$ cat src/rtl/led_pkg.sv
// Shared encodings and pattern helpers for the LED mode scheduler.
package led_pkg;

  typedef enum logic [1:0] {
    MODE_ROTL   = 2'd0,
    MODE_BOUNCE = 2'd1,
    MODE_FILL   = 2'd2,
    MODE_BLINK  = 2'd3
  } mode_e;

  typedef enum logic [1:0] {
    ST_IDLE  = 2'd0,
    ST_RUN   = 2'd1,
    ST_PAUSE = 2'd2
  } state_e;

  localparam logic [7:0] SEED_ROTL   = 8'h01;
  localparam logic [7:0] SEED_BOUNCE = 8'h01;
  localparam logic [7:0] SEED_FILL   = 8'h00;
  localparam logic [7:0] SEED_BLINK  = 8'h00;

  function automatic logic [7:0] mode_seed(input mode_e m);
    case (m)
      MODE_ROTL:   mode_seed = SEED_ROTL;
      MODE_BOUNCE: mode_seed = SEED_BOUNCE;
      MODE_FILL:   mode_seed = SEED_FILL;
      default:     mode_seed = SEED_BLINK;
    endcase
  endfunction

  // dir_right only matters for BOUNCE.
  function automatic logic [7:0] next_pattern(input mode_e m, input logic [7:0] cur,
                                              input logic dir_right);
    case (m)
      MODE_ROTL:   next_pattern = {cur[6:0], cur[7]};
      MODE_BOUNCE: next_pattern = dir_right ? {1'b0, cur[7:1]} : {cur[6:0], 1'b0};
      MODE_FILL:   next_pattern = (cur == 8'hFF) ? 8'h00 : {cur[6:0], 1'b1};
      default:     next_pattern = ~cur;
    endcase
  endfunction

endpackage

$ cat src/rtl/led_step_timer.sv
// Step-rate counter: counts while en, pulses tick combinationally at STEP_DIV-1.
module led_step_timer #(
  parameter int unsigned STEP_DIV = 500000
) (
  input  logic clk,
  input  logic reset,
  input  logic en,
  input  logic clr,
  output logic tick
);

  localparam logic [31:0] TC = 32'(STEP_DIV - 1);

  logic [31:0] cnt_q, cnt_d;

  assign tick = en && (cnt_q == TC);

  always_comb begin
    cnt_d = cnt_q;
    if (clr || tick) cnt_d = '0;
    else if (en)     cnt_d = cnt_q + 32'd1;
  end

  always_ff @(posedge clk or posedge reset) begin
    if (reset) cnt_q <= '0;
    else       cnt_q <= cnt_d;
  end

endmodule

$ cat src/rtl/led_mode_scheduler.sv
// LED pattern scheduler: four modes, run/pause FSM, button-driven mode select.
// Define LED_DEBOUNCE_EN to add a DEB_CYCLES stability filter on the mode button.
module led_mode_scheduler
  import led_pkg::*;
#(
  parameter int unsigned STEP_DIV   = 500000,
  parameter int unsigned DEB_CYCLES = 20000
) (
  input  logic       clk,
  input  logic       reset,
  input  logic       run,
  input  logic       mode_btn,
  output logic [7:0] led,
  output logic [1:0] mode,
  output logic       step
);

  if (STEP_DIV < 2) begin : g_bad_step_div
    $error("STEP_DIV must be at least 2");
  end
  if (DEB_CYCLES < 1) begin : g_bad_deb_cycles
    $error("DEB_CYCLES must be at least 1");
  end

  logic       run_s1_q, run_s_q;
  logic       btn_s1_q, btn_s_q;
  logic       btn_acc, btn_prev_q;
  logic       mode_edge, tick;
  state_e     state_q;
  mode_e      mode_q, mode_inc;
  logic [7:0] led_q, led_step;
  logic       dir_q;
  logic       step_q;

  always_ff @(posedge clk or posedge reset) begin
    if (reset) begin
      run_s1_q <= 1'b0;
      run_s_q  <= 1'b0;
      btn_s1_q <= 1'b0;
      btn_s_q  <= 1'b0;
    end else begin
      run_s1_q <= run;
      run_s_q  <= run_s1_q;
      btn_s1_q <= mode_btn;
      btn_s_q  <= btn_s1_q;
    end
  end

`ifdef LED_DEBOUNCE_EN
  localparam logic [31:0] DEB_TC = 32'(DEB_CYCLES - 1);

  logic        btn_deb_q;
  logic [31:0] deb_cnt_q;

  // Level is accepted only after DEB_CYCLES consecutive cycles away from the current one.
  always_ff @(posedge clk or posedge reset) begin
    if (reset) begin
      btn_deb_q <= 1'b0;
      deb_cnt_q <= '0;
    end else if (btn_s_q != btn_deb_q) begin
      if (deb_cnt_q == DEB_TC) begin
        btn_deb_q <= btn_s_q;
        deb_cnt_q <= '0;
      end else begin
        deb_cnt_q <= deb_cnt_q + 32'd1;
      end
    end else begin
      deb_cnt_q <= '0;
    end
  end

  assign btn_acc = btn_deb_q;
`else
  assign btn_acc = btn_s_q;
`endif

  always_ff @(posedge clk or posedge reset) begin
    if (reset) btn_prev_q <= 1'b0;
    else       btn_prev_q <= btn_acc;
  end

  assign mode_edge = btn_acc & ~btn_prev_q;
  assign mode_inc  = mode_e'(mode_q + 2'd1);
  assign led_step  = next_pattern(mode_q, led_q, dir_q);

  led_step_timer #(
    .STEP_DIV(STEP_DIV)
  ) u_timer (
    .clk  (clk),
    .reset(reset),
    .en   (state_q == ST_RUN),
    .clr  (mode_edge),
    .tick (tick)
  );

  // A mode change wins over a coincident step: the seed loads and no step pulse is emitted.
  always_ff @(posedge clk or posedge reset) begin
    if (reset) begin
      state_q <= ST_IDLE;
      mode_q  <= MODE_ROTL;
      led_q   <= SEED_ROTL;
      dir_q   <= 1'b0;
      step_q  <= 1'b0;
    end else begin
      case (state_q)
        ST_IDLE:  if (run_s_q)  state_q <= ST_RUN;
        ST_RUN:   if (!run_s_q) state_q <= ST_PAUSE;
        ST_PAUSE: if (run_s_q)  state_q <= ST_RUN;
        default:  state_q <= ST_IDLE;
      endcase

      step_q <= tick & ~mode_edge;

      if (mode_edge) begin
        mode_q <= mode_inc;
        led_q  <= mode_seed(mode_inc);
        dir_q  <= 1'b0;
      end else if (tick) begin
        led_q <= led_step;
        if (mode_q == MODE_BOUNCE) begin
          if (led_step == 8'h80)      dir_q <= 1'b1;
          else if (led_step == 8'h01) dir_q <= 1'b0;
        end
      end
    end
  end

  assign led  = led_q;
  assign mode = mode_q;
  assign step = step_q;

endmodule

$ cat config.mk
export PLATFORM = ihp-sg13g2
export DESIGN_NAME = led_mode_scheduler
export DESIGN_NICKNAME = d
export VERILOG_FILES = /design/src/rtl/led_pkg.sv /design/src/rtl/led_step_timer.sv /design/src/rtl/led_mode_scheduler.sv
export SDC_FILE = /design/constraint.sdc
export NUM_CORES = 1
export LEC_CHECK = 0
export BUFFER_PORTS_ARGS = -buffer_cell sg13g2_buf_4
export CAP_MARGIN = 20
export CORE_MARGIN = 25
export CORE_UTILIZATION = 60
export DETAILED_ROUTE_END_ITERATION = 16
export PLACE_DENSITY = 0.81
export SYNTH_ARGS = -nofsm -noshare
export SYNTH_HDL_FRONTEND = slang
export SYNTH_HIERARCHICAL = 1
export SYNTH_SLANG_ARGS = --single-unit
$ cat constraint.sdc
create_clock -name clk -period 4.5 [get_ports clk]
set_clock_uncertainty 0.15 [all_clocks]
set_input_delay 0.45 -clock clk [delete_from_list [all_inputs] [get_ports clk]]
set_output_delay 0.45 -clock clk [all_outputs]
set_load 0.02 [all_outputs]
$ cat ihp-sg13g2_excerpts/config.mk
# From ihp-sg13g2/config.mk (excerpt)
# A value set with ?= is a default, which the design's own settings replace.
export DONT_USE_CELLS += \
sg13g2_lgcp_1 \
sg13g2_sighold \
sg13g2_slgcp_1 \
sg13g2_dfrbp_2
export IO_PLACER_V ?= Metal2
export IO_PLACER_H ?= Metal3
export MIN_ROUTING_LAYER    ?= Metal2
export MAX_ROUTING_LAYER    ?= Metal5
$ cat ihp-sg13g2_excerpts/tech.lef
# From ihp-sg13g2/lef/sg13g2_tech.lef (excerpt)
LAYER Metal2
  TYPE ROUTING ;
  DIRECTION VERTICAL ;
  PITCH 0.48 ;
  WIDTH 0.20 ;
END Metal2
LAYER Metal3
  TYPE ROUTING ;
  DIRECTION HORIZONTAL ;
  PITCH 0.42 ;
  WIDTH 0.20 ;
END Metal3
LAYER Metal4
  TYPE ROUTING ;
  DIRECTION VERTICAL ;
  PITCH 0.48 ;
  WIDTH 0.20 ;
END Metal4
LAYER Metal5
  TYPE ROUTING ;
  DIRECTION HORIZONTAL ;
  PITCH 0.42 ;
  WIDTH 0.20 ;
END Metal5
# From ihp-sg13g2/lef/sg13g2_stdcell.lef (excerpt)
SITE CoreSite
  CLASS CORE ;
  SIZE 0.48 BY 3.78 ;
END CoreSite
$ cat ihp-sg13g2_excerpts/setRC.tcl
# From ihp-sg13g2/setRC.tcl (excerpt)
# Resistance in kohm and capacitance in pF, per um of wire. Final timing uses extracted values instead.
set_layer_rc -layer Metal2 -resistance 2.53519E-03 -capacitance 1.69121E-04
set_layer_rc -layer Metal3 -resistance 1.54329E-03 -capacitance 1.82832E-04
set_layer_rc -layer Metal4 -resistance 6.31424E-04 -capacitance 1.66454E-04
set_layer_rc -layer Metal5 -resistance 6.84051E-04 -capacitance 8.57431E-05
set_wire_rc -signal -resistance 2.07259E-03 -capacitance 1.73072E-04
set_wire_rc -clock -resistance 2.48603E-03 -capacitance 1.44812E-04
$ cat ihp-sg13g2_excerpts/cells.lib
/* An excerpt, not the whole library; the values are those that the flow read. It holds, for a
   selection of cell families, the type with the most total area after synthesis of the first run.
   It also covers part of the worst setup path after synthesis of the first run. Delay tables are
   given for some arcs of that path, cut to the rows and columns near its slews and loads. Other
   cells, attributes and tables are omitted. */
/* ihp-sg13g2/lib/sg13g2_stdcell_typ_1p20V_25C.lib */
library (sg13g2_stdcell_typ_1p20V_25C) {
  delay_model : table_lookup;
  capacitive_load_unit (1,pf);
  leakage_power_unit : "1pW";
  time_unit : "1ns";
  voltage_unit : "1V";
  nom_temperature : 25;
  nom_voltage : 1.2;
  operating_conditions (sg13g2_stdcell_typ_1p20V_25C) {
    process : 1;
    temperature : 25;
    voltage : 1.2;
  }
  lu_table_template (TIMING_DELAY_7x7ds1) {
    variable_1 : input_net_transition;
    variable_2 : total_output_net_capacitance;
  }
  cell (sg13g2_a21oi_1) {
    area : 9.072;
    pin (Y) {
      direction : "output";
      function : "!((A1*A2)+B1)";
      max_capacitance : 0.3;
      timing () {
        related_pin : "A2";
        timing_sense : negative_unate;
        timing_type : combinational;
        cell_fall (TIMING_DELAY_7x7ds1) {
          index_1 ("0.0186, 0.0966, 0.174");
          index_2 ("0.001, 0.0234, 0.039");
          values ( \
            "0.0437264, 0.138243, 0.202253", \
            "0.0725252, 0.175583, 0.240124", \
            "0.0914559, 0.207923, 0.275062" \
          );
        }
      }
    }
    pin (A1) {
      direction : "input";
      capacitance : 0.00301392;
    }
    pin (A2) {
      direction : "input";
      capacitance : 0.00304949;
    }
    pin (B1) {
      direction : "input";
      capacitance : 0.00287829;
    }
  }
  cell (sg13g2_buf_4) {
    area : 14.5152;
    pin (X) {
      direction : "output";
      function : "A";
      max_capacitance : 1.2;
      timing () {
        related_pin : "A";
        timing_sense : positive_unate;
        timing_type : combinational;
        cell_rise (TIMING_DELAY_7x7ds1) {
          index_1 ("0.0966, 0.174, 0.3294");
          index_2 ("0.001, 0.0936");
          values ( \
            "0.112562, 0.189354", \
            "0.142069, 0.221334", \
            "0.186016, 0.270647" \
          );
        }
      }
    }
    pin (A) {
      direction : "input";
      capacitance : 0.00370215;
    }
  }
  cell (sg13g2_dfrbpq_1) {
    area : 48.9888;
    cell_leakage_power : 510.516;
    pin (Q) {
      direction : "output";
      function : "IQ";
      max_capacitance : 0.3;
    }
    pin (CLK) {
      direction : "input";
      capacitance : 0.00276968;
    }
    pin (D) {
      direction : "input";
      capacitance : 0.00141962;
    }
    pin (RESET_B) {
      direction : "input";
      capacitance : 0.00508666;
    }
    ff (IQ,IQN) {
      clear : "RESET_B'";
      clocked_on : "CLK";
      next_state : "D";
    }
  }
  cell (sg13g2_nand4_1) {
    area : 10.8864;
    cell_leakage_power : 91.5718;
    pin (Y) {
      direction : "output";
      function : "!(A*B*C*D)";
      max_capacitance : 0.3;
      timing () {
        related_pin : "D";
        timing_sense : negative_unate;
        timing_type : combinational;
        cell_fall (TIMING_DELAY_7x7ds1) {
          index_1 ("0.0966, 0.174, 0.3294");
          index_2 ("0.001, 0.0234, 0.039");
          values ( \
            "0.108794, 0.289985, 0.412895", \
            "0.1265, 0.313436, 0.436884", \
            "0.15249, 0.354015, 0.480567" \
          );
        }
      }
    }
    pin (A) {
      direction : "input";
      capacitance : 0.00287103;
    }
    pin (B) {
      direction : "input";
      capacitance : 0.00301034;
    }
    pin (C) {
      direction : "input";
      capacitance : 0.00302907;
    }
    pin (D) {
      direction : "input";
      capacitance : 0.00299934;
    }
  }
  cell (sg13g2_nor2_1) {
    area : 7.2576;
    cell_leakage_power : 82.9235;
    pin (Y) {
      direction : "output";
      function : "!(A+B)";
      max_capacitance : 0.3;
    }
    pin (A) {
      direction : "input";
      capacitance : 0.00304068;
    }
    pin (B) {
      direction : "input";
      capacitance : 0.00291906;
    }
  }
  cell (sg13g2_nor2b_1) {
    area : 9.072;
    pin (Y) {
      direction : "output";
      function : "!(A+!B_N)";
      max_capacitance : 0.3;
      timing () {
        related_pin : "B_N";
        timing_sense : positive_unate;
        timing_type : combinational;
        cell_rise (TIMING_DELAY_7x7ds1) {
          index_1 ("0.0186, 0.0966, 0.174");
          index_2 ("0.001, 0.0234, 0.039");
          values ( \
            "0.0718906, 0.203199, 0.292994", \
            "0.105429, 0.236985, 0.327056", \
            "0.126989, 0.258726, 0.348764" \
          );
        }
      }
    }
    pin (A) {
      direction : "input";
      capacitance : 0.00292348;
    }
    pin (B_N) {
      direction : "input";
      capacitance : 0.00226593;
    }
  }
  cell (sg13g2_o21ai_1) {
    area : 9.072;
    pin (Y) {
      direction : "output";
      function : "!((A1+A2)*B1)";
      max_capacitance : 0.3;
      timing () {
        related_pin : "A1";
        timing_sense : negative_unate;
        timing_type : combinational;
        cell_rise (TIMING_DELAY_7x7ds1) {
          index_1 ("0.0966, 0.174, 0.3294");
          index_2 ("0.001, 0.0234");
          values ( \
            "0.0953483, 0.256032", \
            "0.113884, 0.283765", \
            "0.14018, 0.334521" \
          );
        }
      }
    }
    pin (A1) {
      direction : "input";
      capacitance : 0.00337155;
    }
    pin (A2) {
      direction : "input";
      capacitance : 0.0033406;
    }
    pin (B1) {
      direction : "input";
      capacitance : 0.00320963;
    }
  }
  cell (sg13g2_xor2_1) {
    area : 14.5152;
    cell_leakage_power : 184.817;
    pin (X) {
      direction : "output";
      function : "(A^B)";
      max_capacitance : 0.3;
    }
    pin (A) {
      direction : "input";
      capacitance : 0.00574527;
    }
    pin (B) {
      direction : "input";
      capacitance : 0.00513561;
    }
  }
}
== Yosys cells after proc, flatten, opt, wreduce, memory -nomap -nowiden ==
Index checks and enable logic that the tools add are counted.
W data, S select, Z words.

* Bits in registers: 51
* Bits in latches: 0
* RAM bits: 0
* ROM bits: 0
* Input port bits: 4
* Output and inout port bits: 11
* Word-level logic and storage cells: 58
* Memories kept: 0

* Add/subtract/negate cells: 2
* Multipliers: 0
* Div/mod/pow operators: 0
* Order comparisons: 0
* Equal/unequal tests: 11
* Shift operators: 0
* Multiplexer cells: 16
* Bitwise operators: 5
* Reductions and logical operators: 13

{| class="wikitable"
|+ Operators with widths
! kind !! count
|-
| $mux W32 || 2
|-
| $add A32 B1 Y32 const B || 1
|-
| $eq A32 B19 Y1 const B || 1
|-
| $mux W8 || 4
|-
| $pmux W8 S3 || 1
|-
| $eq A8 B8 Y1 const B || 2
|-
| $eq A8 B1 Y1 const B || 1
|-
| $not A8 Y8 || 1
|-
| $eq A2 B1 Y1 const B || 3
|-
| $logic_not A2 Y1 || 3
|-
| $mux W1 || 6
|-
| $reduce_bool A2 Y1 || 3
|-
| $eq A2 B2 Y1 const B || 2
|-
| $mux W2 || 2
|-
| $pmux W2 S2 || 1
|-
| $reduce_or A2 Y1 || 2
|-
| $reduce_and A3 Y1 || 1
|-
| $reduce_bool A3 Y1 || 1
|-
| $add A2 B1 Y2 const B || 1
|-
| $and A1 B1 Y1 || 2
|-
| $ne A2 B1 Y1 const B || 1
|-
| $ne A2 B2 Y1 const B || 1
|-
| $not A1 Y1 || 2
|-
| $reduce_and A2 Y1 || 1
|-
| 2 further kinds || 2
|}

== Longest topological paths before layout ==
Gate-level depths: netlist of the first run.

* Depth after elaboration: 9
* Gate-level depth with buffers: 12

== By module ==
The synthesis of the first run kept the hierarchy.

{| class="wikitable"
|+ By module, submodules not included
! module !! times used !! cells an instance !! area each (sq um) !! sequential area each (sq um)
|-
| led_step_timer || 1 || 174 || 3,062.7 || 1,567.6
|-
| led_mode_scheduler || 1 || 115 || 1,897.7 || 930.8
|}

== Worst setup path after synthesis of the first run ==
Ideal clock, no wire load.

* Path type: register to register
* Start: register state_q[0]
* End: register dir_q
* Setup time: 0.125 ns
* Arrival: 1.762 ns
* Data required time: 4.225 ns
* Setup slack: 2.463 ns
* Stages on the path, launching flop included: 13
* Buffers on the path: 2
* Clock period less this slack: 2.037 ns
* Path through: dfrbpq_1 > nor2b_1 > nand4_1 > nor2_2 > buf_4 > and2_1 > buf_8 > nor2b_1 > nand4_1 > nor4_1 > nand4_1 > o21ai_1 > a21oi_1

* Cells in the longest elaborated chain, start to end: 4

{| class="wikitable"
|+ RTL lines
! item !! line !! text
|-
| start: declaration || led_mode_scheduler.sv:29 || <nowiki>state_e state_q;</nowiki>
|-
| start signal: assignment || led_mode_scheduler.sv:99 || <nowiki>state_q <= ST_IDLE;</nowiki>
|-
| start signal: assignment || led_mode_scheduler.sv:106 || <nowiki>ST_IDLE: if (run_s_q) state_q <= ST_RUN;</nowiki>
|-
| start signal: assignment || led_mode_scheduler.sv:107 || <nowiki>ST_RUN: if (!run_s_q) state_q <= ST_PAUSE;</nowiki>
|-
| $eq A2 B1 Y1 || led_mode_scheduler.sv:91 || <nowiki>.en (state_q == ST_RUN),</nowiki>
|-
| $logic_and A1 B1 Y1 || led_step_timer.sv:16 || <nowiki>assign tick = en && (cnt_q == TC);</nowiki>
|-
| via tick || led_mode_scheduler.sv:28 || <nowiki>logic mode_edge, tick;</nowiki>
|-
| $reduce_bool A2 Y1 (no source line) || - ||
|-
| $reduce_and A3 Y1 (no source line) || - ||
|-
| end signal: assignment || led_mode_scheduler.sv:102 || <nowiki>dir_q <= 1'b0;</nowiki>
|-
| end signal: assignment || led_mode_scheduler.sv:117 || <nowiki>dir_q <= 1'b0;</nowiki>
|-
| end signal: assignment || led_mode_scheduler.sv:121 || <nowiki>if (led_step == 8'h80) dir_q <= 1'b1;</nowiki>
|-
| end: declaration || led_mode_scheduler.sv:32 || <nowiki>logic dir_q;</nowiki>
|}

The timed path passes the listed nets, and every way through them passes these cells.
A chain may end at the register's enable or synchronous reset.

== Worst setup path in the final report of the first run ==
Ends and elaborated chain as after synthesis.

== The excerpt's cells in the synthesized netlist of the first run ==
{| class="wikitable"
|+ Instances and area
! library cell !! count !! area of all instances (sq um)
|-
| dfrbpq_1 || 51 || 2,498.4
|-
| xor2_1 || 24 || 348.4
|-
| nor2_1 || 46 || 333.8
|-
| nand4_1 || 21 || 228.6
|-
| o21ai_1 || 12 || 108.9
|-
| a21oi_1 || 11 || 99.8
|-
| buf_4 || 5 || 72.6
|-
| nor2b_1 || 8 || 72.6
|-
| other types (26) || 111 || 1,197.4
|-
| total || 289 || 4,960.4
|}

== Slew, load and delay along the worst setup path after synthesis of the first run ==
Ideal clock, no wire load.

* Path type: register to register
* Clock arrival at the launching flip-flop: 0.0000 ns

{| class="wikitable"
|+ Arcs
! library cell !! pins !! edges !! input transition (ns) !! load capacitance (pF) !! cell delay (ns)
|-
| dfrbpq_1 || CLK to Q || rise to rise || 0.0000 || 0.0109 || 0.1762
|-
| nor2b_1 || B_N to Y || rise to rise || 0.0553 || 0.0144 || 0.1664
|-
| nand4_1 || D to Y || rise to fall || 0.1381 || 0.0223 || 0.2937
|-
| nor2_2 || B to Y || fall to rise || 0.2746 || 0.0128 || 0.1339
|-
| buf_4 || A to X || rise to rise || 0.1130 || 0.0320 || 0.1447
|-
| and2_1 || A to X || rise to rise || 0.0518 || 0.0087 || 0.1038
|-
| buf_8 || A to X || rise to rise || 0.0512 || 0.0254 || 0.0813
|-
| nor2b_1 || B_N to Y || rise to rise || 0.0276 || 0.0031 || 0.0883
|-
| nand4_1 || C to Y || rise to fall || 0.0638 || 0.0027 || 0.1081
|-
| nor4_1 || D to Y || fall to rise || 0.0742 || 0.0057 || 0.1451
|-
| nand4_1 || D to Y || rise to fall || 0.1609 || 0.0033 || 0.1424
|-
| o21ai_1 || A1 to Y || fall to rise || 0.0980 || 0.0031 || 0.1107
|-
| a21oi_1 || A2 to Y || rise to fall || 0.0770 || 0.0014 || 0.0672
|}

* Arrival: 1.7618 ns
* Data required time: 4.2253 ns
* Setup slack: 2.4635 ns

==> out/results.tsv, run 1 <==
metric	value	unit
via count of the routed design	2065	
crit-path max cell delay	0.34	ns
global-route wire length before repair	12300	microns
area share of the largest cell type after synthesis	50.4	%
Area Overhead vs Synth	6.22	%
fin cells	324	
run status	complete, no violations	
total power draw	0.985	mW
sort of element at the end of the critical path	flop	
count of mapped cells out of synthesis	289	
number of placement rows	23	
wire length on Metal4	130	microns
Int Pwr	0.784	mW
Req. time, crit path	4.46	ns
Core Area	7850	sq um
max_cap viols	0	
clock power share	17.4	%
tap cells	0	
commonest cells in the synthesized netlist	51 x sg13g2_dfrbpq_1, 46 x sg13g2_nor2_1, 24 x sg13g2_xor2_1	
maximum clock rate	0.458	GHz
Slew headroom	87.2	%
critical path type	reg -> reg	
proportion of layout cells with a drive suffix above 1	10.5	%
area of combinational cells with multiple inputs	2210	sq um
top cell family by delay on the critical path	simple AND/OR/NAND/NOR gates	
number of buffers and inverters on the critical path	0	
number of warning messages in the yosys log	4	
mean area per synthesized cell	17.2	sq um
post-cts hold buffer count	0	
Post-Route WL	7270	microns
via count of the first global-routing pass	2090	
Die Ht	141	microns
Metal3 routed WL	3080	microns
total global routing overflow	0	
number of I/O pins	15	
cell count after placement	310	
critical path launch point type	flop	
die width	141	microns
TritonCTS buffer count	9	
TritonRoute pass-1 iters	4	
RSZ-0062 raised after global routing	false	
area enclosed by the die boundary	19900	sq um
post-detailed-placement cell area	5110	sq um
switching power share of the total	20.4	%
post-layout instance area	5270	sq um
initial standard-cell utilization of the core	63.2	%
number of cells upsized or downsized after cts	0	
number of levels the H-tree was split into	3	
detailed-routing wirelength on Metal2	4050	microns
maximum number of pins on one net before global-route repair	9	
measured slew at the worst slew-check pin	0.322	ns
register bit count reported by yosys	51	
cell with the most instances after synthesis	sg13g2_dfrbpq_1	
netlist area before placement	4960	sq um
number of nets at the end of the flow	325	
pins over their fanout limit	0	
CP Cell Sequence	nor2b_1 > nand4_1 > nor2_2 > and2_1 > nor2b_1 > nand4_1 > nor4_1 > nand4_1 > o21ai_1 > a21oi_1	
source-to-sink clock delay at the later pin of the worst-skew pair	0.23	ns
diode insertion count for antenna repair	0	
Final period util	48.5	%
Max stage delay cell, worst path	sg13g2_nand4_1	
DP Wirelength	5350	microns
minimum period implied by the final worst setup slack	2.18	ns
endpoints failing hold	0	
CP Max Fanout	7	
net count after synthesis	293	
Sum Neg Setup Slack	0	ns
Post-route DRC	0	
Detailed Route Iter0 Violations	185	
Yosys cell types	34	
Worst-path clk slew	0.05	ns
portion of the post-synthesis area used by sequential elements	50.4	%
initial antenna violation count	0	
number of max-slew violations in the final report	0	
Critical Path AT	2.15	ns
Net Switching	0.201	mW
Fillers	375	
LEAKAGE	187	nW
kind of path behind the tightest hold check	reg -> reg	
number of failing setup endpoints in the final timing report	0	
maximum buffer depth of the clock tree	2	
largest cells by area after synthesis	sg13g2_dfrbpq_1 50%, sg13g2_xor2_1 7.0%, sg13g2_nor2_1 6.7%	
GRT Total Usage	5.40	%
leading register cell type out of synthesis	sg13g2_dfrbpq_1	
Worst IR Drop VDD	1.46	mV
Sequential Power Share	67.3	%
cell type with the highest occurrence count on the critical path	sg13g2_nand4_1	
proportion of power drawn by combinational gates	15.3	%
Routed WL per cell	22.4	microns
average vias per placed instance	6.37	
ratio of total power to cell area	187	nW/um^2
biggest area consumer among synthesized cells	sg13g2_dfrbpq_1	
clock tree from TritonCTS	done	
IO buf count	14	
post-route antenna net violation count	0	
routability congestion estimate from global placement	0.469	
Post-CTS Setup Bufs	0	
flip-flop and latch area	2500	sq um
root buf cell	sg13g2_buf_4	
clock net sink count	51	
[final timing paths]
check,from,to,slack [ns],cells past startpoint
min in group asynchronous,reset,u_timer/cnt_q[0],0.34,2
max reg2reg,state_q[0],dir_q,2.32,10
max in group asynchronous,reset,u_timer/cnt_q[6],3.31,4
min reg2reg,btn_s1_q,btn_acc,0.05,0
min,btn_s1_q,btn_acc,0.05,0
max,state_q[0],dir_q,2.32,10
[final cells by class]
type	instances	share of cell area, %
repair buffers	32	6.34
flip-flops and latches	51	47.4
clock buffers	9	2.48
clock inverters	5	0.517
multi-input cells	215	41.9
inverters	12	1.38
[state kept, by name (all words and copies together) (netlist names)]
signal / count
btn_prev_q: 1
led: 8
step: 1
state_q: 2
u_timer/cnt_q: 32
dir_q: 1
btn_acc: 1
run_s_q: 1
run_s1_q: 1
mode: 2
btn_s1_q: 1
[power by group through the flow]
stage / sequential, mW / clock [mW] / combinational (mW)
2_1_floorplan: 0.673 / 0 / 0.114
3_3_place_gp: 0.672 / 0 / 0.148
3_5_place_dp: 0.672 / 0 / 0.149
4_1_cts: 0.663 / 0.175 / 0.150
5_1_grt: 0.665 / 0.192 / 0.167
6_report: 0.664 / 0.171 / 0.151
[per-stage QoR]
stage / utilization (%) / worst slack [ns] / hold slack (ns)
floorplan: - / 2.46 / 0.0336
global placement: 65.1 / 2.45 / 0.0354
detailed placement: 65.1 / 2.35 / 0.0342
CTS: 67.2 / 2.33 / 0.0475
global route: 67.2 / 2.09 / 0.0506
finish: 67.2 / 2.32 / 0.0470
[cell usage in the layout (no fill, tap or decap), types with 2 or more instances in the layout]
cell type,instances
sg13g2_nor2b_1,8
sg13g2_xor2_1,24
sg13g2_nor2_2,4
sg13g2_nand4_1,21
sg13g2_nor2_1,46
sg13g2_a22oi_1,4
sg13g2_nand2b_1,4
sg13g2_a21o_1,2
sg13g2_buf_1,18
sg13g2_nand3_1,17
sg13g2_nand2_1,12
sg13g2_and3_1,5
sg13g2_and2_1,12
sg13g2_and4_1,3
sg13g2_inv_1,15
sg13g2_mux2_1,3
sg13g2_nor3_1,2
sg13g2_buf_4,23
sg13g2_a221oi_1,2
sg13g2_dfrbpq_1,51
sg13g2_xnor2_1,10
sg13g2_nor4_1,7
sg13g2_a21oi_1,11
sg13g2_o21ai_1,12
[cell families after synthesis]
logic type	after synthesis	share of synthesized area, %
simple gates	147	27.3
flops	51	50.4
xor+xnor	34	9.95
compound gates	31	6.18
buf+inv	23	5.16
mux	3	1.10
[layer usage]
metal	GRT usage [%]	share of wire, %	vias up
Metal4	0	1.8	2
Metal1	-	-	1100
Metal2	14.4	56	926
Metal3	7.98	42	37
Metal5	0	0.16	-
Power figures use the tool's default switching activity.
==> run 2, diff against run 1 <==
--- a/config.mk
+++ b/config.mk
@@ -5,6 +5,7 @@
 export SDC_FILE = /design/constraint.sdc
 export NUM_CORES = 1
 export LEC_CHECK = 0
+export ABC_AREA = 1
 export BUFFER_PORTS_ARGS = -buffer_cell sg13g2_buf_4
 export CAP_MARGIN = 20
 export CORE_MARGIN = 25
==> constraint.sdc (replaced) <==
create_clock -name clk -period 2.2 [get_ports clk]
set_clock_uncertainty 0.15 [all_clocks]
set_input_delay 0.22 -clock clk [delete_from_list [all_inputs] [get_ports clk]]
set_output_delay 0.22 -clock clk [all_outputs]
set_load 0.02 [all_outputs]
==> out/results.tsv, run 2 <==
metric	value	unit	change
Post-Route WL	8150	microns	+12%
DP Wirelength	6390	microns	+19%
critical path launch point type	flop		
register bit count reported by yosys	51		unchanged
netlist area before placement	4990	sq um	+0.62%
commonest cells in the synthesized netlist	51 x sg13g2_dfrbpq_1, 51 x sg13g2_inv_1, 48 x sg13g2_nand2_1		
diode insertion count for antenna repair	0		unchanged
top routing layer in use	Metal4		
TritonCTS buffer count	9		unchanged
number of nets at the end of the flow	386		+19%
max_cap viols	0		unchanged
wire length on Metal4	359	microns	+180%
via count of the routed design	2449		+19%
critical path type	reg -> reg		
flip-flop and latch area	2500	sq um	unchanged
total global routing overflow	0		unchanged
endpoints failing hold	0		unchanged
Core Area	7890	sq um	+0.53%
clock net sink count	51		unchanged
IO buf count	14		unchanged
number of warning messages in the yosys log	4		unchanged
kind of path behind the tightest hold check	reg -> reg		
post-route antenna net violation count	0		unchanged
Detailed Route Iter0 Violations	147		-21%
GRT Total Usage	6.00	%	+0.60 points
LEAKAGE	173	nW	-7.5%
number of max-slew violations in the final report	0		unchanged
detailed-routing wirelength on Metal2	4410	microns	+8.9%
leading register cell type out of synthesis	sg13g2_dfrbpq_1		
number of placement rows	23		unchanged
Post-route DRC	0		unchanged
CP Max Fanout	5		-2
run status	complete, no violations		
via count of the first global-routing pass	2368		+13%
routability congestion estimate from global placement	0.479		+2.1%
commonest non-fill, non-tap cells in the layout	56 x sg13g2_inv_1, 51 x sg13g2_dfrbpq_1, 48 x sg13g2_nand2_1		
portion of the post-synthesis area used by sequential elements	50.1	%	-0.31 points
Sum Neg Setup Slack	0	ns	unchanged
Routed WL per cell	21.2	microns	-5.7%
minimum period implied by the final worst setup slack	1.94	ns	-0.245 ns
number of cells upsized or downsized after cts	0		unchanged
measured slew at the worst slew-check pin	0.333	ns	+0.0109 ns
sort of element at the end of the critical path	flop		
area of combinational cells with multiple inputs	2140	sq um	-3.2%
Post-CTS Setup Bufs	0		unchanged
register ranked first by flip-flop count	u_timer/cnt_q		
die width	141	microns	+0.20%
TritonRoute pass-1 iters	4		unchanged
biggest area consumer among synthesized cells	sg13g2_dfrbpq_1		
largest cells by area after synthesis	sg13g2_dfrbpq_1 50%, sg13g2_nand2_1 7.0%, sg13g2_nor2_1 5.8%		
Largest register FFs	32		unchanged
RSZ-0062 raised after global routing	false		
count of mapped cells out of synthesis	345		+19%
maximum buffer depth of the clock tree	2		unchanged
post-route worst hold slack	0.0479	ns	+0.000841 ns
Req. time, crit path	2.17	ns	-2.29 ns
average vias per placed instance	6.36		-0.19%
most frequent standard cell in the layout excluding fill and tap cells	sg13g2_inv_1		
source-to-sink clock delay at the later pin of the worst-skew pair	0.24	ns	about the same
ratio of total power to cell area	384	nW/um^2	+110%
Die Ht	141	microns	+0.20%
root buf cell	sg13g2_buf_4		
Critical Path AT	1.91	ns	-0.24 ns
initial antenna violation count	0		unchanged
proportion of layout cells with a drive suffix above 1	15.1	%	+4.6 points
maximum clock rate	0.516	GHz	+13%
Final period util	88.1	%	+40 points
post-cts hold buffer count	2		+2
Worst-path clk slew	0.05	ns	about the same
mean area per synthesized cell	14.5	sq um	-16%
Area Overhead vs Synth	9.23	%	
number of failing setup endpoints in the final timing report	0		unchanged
number of I/O pins	15		unchanged
net count after synthesis	349		+19%
Yosys cell types	30		-12%
initial standard-cell utilization of the core	63.3	%	about the same
global-route wire length before repair	13900	microns	+13%
Fillers	399		+6.4%
Worst IR Drop VDD	1.97	mV	+35%
number of levels the H-tree was split into	3		unchanged
tap cells	0		unchanged
Metal3 routed WL	3380	microns	+9.7%
pins over their fanout limit	0		unchanged
area share of the largest cell type after synthesis	50.1	%	-0.31 points
clock tree from TritonCTS	done		
maximum number of pins on one net before global-route repair	9		unchanged
area enclosed by the die boundary	19900	sq um	+0.40%
Slew headroom	86.7	%	-0.44 points
## run 2: changes by cell type in the layout (fill, tap and decap cells not counted), sizes merged, moves of 4 or more
cell,change
buf,-4
and2,-9
and3,-4
o21ai,+5
xnor2,-8
nand4,-4
a21oi,+8
nor3,+25
inv,+43
nand3,-9
nand2,+52
xor2,-23
## run 2: critical path, cell delays in order (launching register included)
cell,delay [ns]
sg13g2_dfrbpq_1,0.24
sg13g2_nand2_2,0.07
sg13g2_nor2_2,0.09
sg13g2_inv_2,0.05
sg13g2_nor2_2,0.08
sg13g2_nand4_1,0.23
sg13g2_nor3_2,0.19
sg13g2_nand4_1,0.25
sg13g2_nor3_2,0.17
sg13g2_nand3_1,0.15
sg13g2_nand2_1,0.06
sg13g2_nor2b_2,0.10
## run 2: path summary, 6_finish.rpt
kind / start / to / slack (ns) / cells after the start
max: u_timer/cnt_q[0] / u_timer/cnt_q[31] / 0.26 / 11
min: run_s1_q / run_s_q / 0.05 / 0
max reg2reg: u_timer/cnt_q[0] / u_timer/cnt_q[31] / 0.26 / 11
min reg2reg: run_s1_q / run_s_q / 0.05 / 0
max in group asynchronous: reset / run_s1_q / 1.27 / 4
min in group asynchronous: reset / u_timer/cnt_q[22] / 0.19 / 2
## run 2: area by class of cell
type	instances	area share, %
Inverter	55	5.89
Timing Repair Buffer	30	6.22
Clock buffer	9	2.40
Multi-Input combinational cell	235	39.2
Sequential cell	51	45.8
Clock inverter	5	0.499
## run 2: per-layer routing
layer	vias up	global-route usage, %
Metal1	1257	-
Metal2	1112	16.5
Metal3	80	8.47
Metal4	0	0
Metal5	-	0
## run 2: kinds of logic (layout without fill, tap and decap cells)
kind of cell           after synthesis  after routing  synth area share, %
AO/OA/AOI/OAI                       41             41                 7.85
flip-flops                          51             51                 50.1
AND/OR/NAND/NOR                    191            191                 34.1
buffers and inverters               59             99                 7.16
XOR/XNOR                             3              3                0.872
## run 2: metrics by stage
step	instances	util [%]	cell area, sq um	setup WS [ns]	total power, mW
floorplan	345	-	4990	0.554	1.65
global placement	369	66.7	5260	0.343	1.74
detailed placement	369	66.7	5260	0.310	1.75
CTS	385	69.1	5450	0.290	2.10
global route	385	69.1	5450	0.0346	2.18
finish	385	69.1	5450	0.261	2.09
## run 2: where the power goes
part           internal (mW)  switching (mW)
logic                  0.145           0.229
clock network          0.158           0.201
registers               1.32          0.0460
==> run 3, diff against run 2 <==
--- a/config.mk
+++ b/config.mk
@@ -9,9 +9,8 @@
 export BUFFER_PORTS_ARGS = -buffer_cell sg13g2_buf_4
 export CAP_MARGIN = 20
 export CORE_MARGIN = 25
-export CORE_UTILIZATION = 60
+export CORE_UTILIZATION = 30
 export DETAILED_ROUTE_END_ITERATION = 16
-export PLACE_DENSITY = 0.81
 export SYNTH_ARGS = -nofsm -noshare
 export SYNTH_HDL_FRONTEND = slang
 export SYNTH_HIERARCHICAL = 1
==> out/results.tsv, run 3 (synthesis results as in run 2) <==
metric	value	unit	change
Slew headroom	85.8	%	-0.89 points
root buf cell	sg13g2_buf_4		
LEAKAGE	670	nW	+290%
sort of element at the end of the critical path	flop		
most frequent standard cell in the layout excluding fill and tap cells	sg13g2_inv_1		
measured slew at the worst slew-check pin	0.355	ns	+0.0223 ns
Final period util	89.6	%	+1.4 points
DP Wirelength	6520	microns	+2.0%
cell count after placement	366		-0.81%
Req. time, crit path	2.17	ns	about the same
kind of path behind the tightest hold check	reg -> reg		
Sum Neg Setup Slack	0	ns	unchanged
source-to-sink clock delay at the later pin of the worst-skew pair	0.24	ns	about the same
number of cells upsized or downsized after cts	0		unchanged
via count of the first global-routing pass	2384		+0.68%
switching power share of the total	23.0	%	+0.22 points
Post-Route WL	8330	microns	+2.2%
post-layout instance area	5450	sq um	about the same
number of failing setup endpoints in the final timing report	0		unchanged
maximum clock rate	0.508	GHz	-1.6%
critical path launch point type	flop		
Die Ht	179	microns	+27%
Worst IR Drop VDD	13.9	mV	+610%
total global routing overflow	0		unchanged
Int Pwr	1.62	mW	about the same
total power draw	2.10	mW	+0.27%
Core Area	16000	sq um	+100%
proportion of power drawn by combinational gates	17.8	%	about the same
GRT Total Usage	3.79	%	-2.2 points
via count of the routed design	2362		-3.6%
initial antenna violation count	0		unchanged
run status	complete, no violations		
commonest non-fill, non-tap cells in the layout	56 x sg13g2_inv_1, 51 x sg13g2_dfrbpq_1, 48 x sg13g2_nand2_1		
Critical Path AT	1.94	ns	+0.03 ns
number of placement rows	33		+43%
critical path type	reg -> reg		
initial standard-cell utilization of the core	31.2	%	-32 points
ratio of total power to cell area	386	nW/um^2	+0.37%
Routed WL per cell	21.7	microns	+2.4%
maximum buffer depth of the clock tree	2		unchanged
Sequential Power Share	64.8	%	-0.2 points
routability congestion estimate from global placement	0.479		about the same
proportion of layout cells with a drive suffix above 1	15.4	%	+0.30 points
Net Switching	0.483	mW	+1.3%
minimum period implied by the final worst setup slack	1.97	ns	+0.0316 ns
register ranked first by flip-flop count	u_timer/cnt_q		
fin cells	384		-0.26%
reg2reg path depth	12		+1
post-route antenna net violation count	0		unchanged
tap cells	0		unchanged
area enclosed by the die boundary	32000	sq um	+61%
depth of the worst hold-timing path	0		unchanged
TritonCTS buffer count	9		unchanged
clock net sink count	51		unchanged
post-route worst hold slack	0.0473	ns	-0.000561 ns
max_cap viols	0		unchanged
endpoints failing hold	0		unchanged
pins over their fanout limit	0		unchanged
Largest register FFs	32		unchanged
IO buf count	14		unchanged
clock power share	17.3	%	+0.2 points
Worst-path clk slew	0.05	ns	about the same
post-detailed-placement cell area	5240	sq um	-0.41%
number of I/O pins	15		unchanged
Post-route DRC	0		unchanged
average vias per placed instance	6.15		-3.3%
Fillers	1074		+170%
maximum number of pins on one net before global-route repair	9		unchanged
clock tree from TritonCTS	done		
number of levels the H-tree was split into	3		unchanged
die width	179	microns	+27%
TritonRoute pass-1 iters	4		unchanged
number of nets at the end of the flow	385		-0.26%
CP Max Fanout	5		unchanged
Detailed Route Iter0 Violations	90		-39%
diode insertion count for antenna repair	0		unchanged
number of max-slew violations in the final report	0		unchanged
Area Overhead vs Synth	9.12	%	about the same
RSZ-0062 raised after global routing	false		
global-route wire length before repair	14100	microns	+1.0%
## run 3: cell count changes in the layout (fill, tap and decap cells not counted), sizes merged
| cell | before | now |
|---|---|---|
| buf | 37 | 36 |
## run 3: critical path, stage by stage (launching register included)
cell and delay (ns):
sg13g2_dfrbpq_1 0.24, sg13g2_nand2_1 0.07, sg13g2_nor2_1 0.09, sg13g2_nand2_1 0.08, sg13g2_nor2b_2 0.07, sg13g2_nand4_1 0.24
sg13g2_nor3_2 0.20, sg13g2_nand4_1 0.14, sg13g2_buf_2 0.12, sg13g2_nor3_2 0.15, sg13g2_nand3_1 0.14, sg13g2_nand2_1 0.06
sg13g2_nor2b_2 0.10
## run 3: metal layers
metal	wire, microns	track usage [%]
Metal3	3650	5.83
Metal4	176	0
Metal5	0	0
Metal2	4500	9.76
## run 3: power groups by stage
stage                     clock network [mW]  logic [mW]  registers, mW
after CTS                              0.376       0.374           1.36
after global placement                     0       0.365           1.38
after global routing                   0.410       0.412           1.37
after detailed placement                   0       0.369           1.38
final                                  0.364       0.375           1.36
after floorplan                            0       0.266           1.38
## run 3: layout make-up
type / count / area (sq um) / area share, %
Sequential cell: 51 / 2500 / 45.9
Clock inverter: 5 / 27.2 / 0.500
Clock buffer: 9 / 131 / 2.40
Timing Repair Buffer: 29 / 334 / 6.13
Inverter: 55 / 321 / 5.90
Multi-Input combinational cell: 235 / 2140 / 39.2
## run 3: final timing paths
kind	from	to	slack [ns]
setup / recovery	u_timer/cnt_q[8]	u_timer/cnt_q[31]	0.23
hold / removal	btn_s1_q	btn_acc	0.05
setup reg to reg	u_timer/cnt_q[8]	u_timer/cnt_q[31]	0.23
hold reg to reg	btn_s1_q	btn_acc	0.05
max in group asynchronous	reset	u_timer/cnt_q[24]	1.27
min in group asynchronous	reset	u_timer/cnt_q[13]	0.11
## run 3: metrics by stage
step	utilization, %	worst slack [ns]
floorplan	-	0.554
global placement	32.8	0.271
detailed placement	32.8	0.193
CTS	34.0	0.149
global route	34.1	0.0208
finish	34.1	0.230
## run 3: timing repair
action | in CTS | in global routing
setup endpoints to repair | 0 | 2
hold endpoints to repair | 2 | 0
hold buffers | 2 | 0
setup buffers | 0 | 2
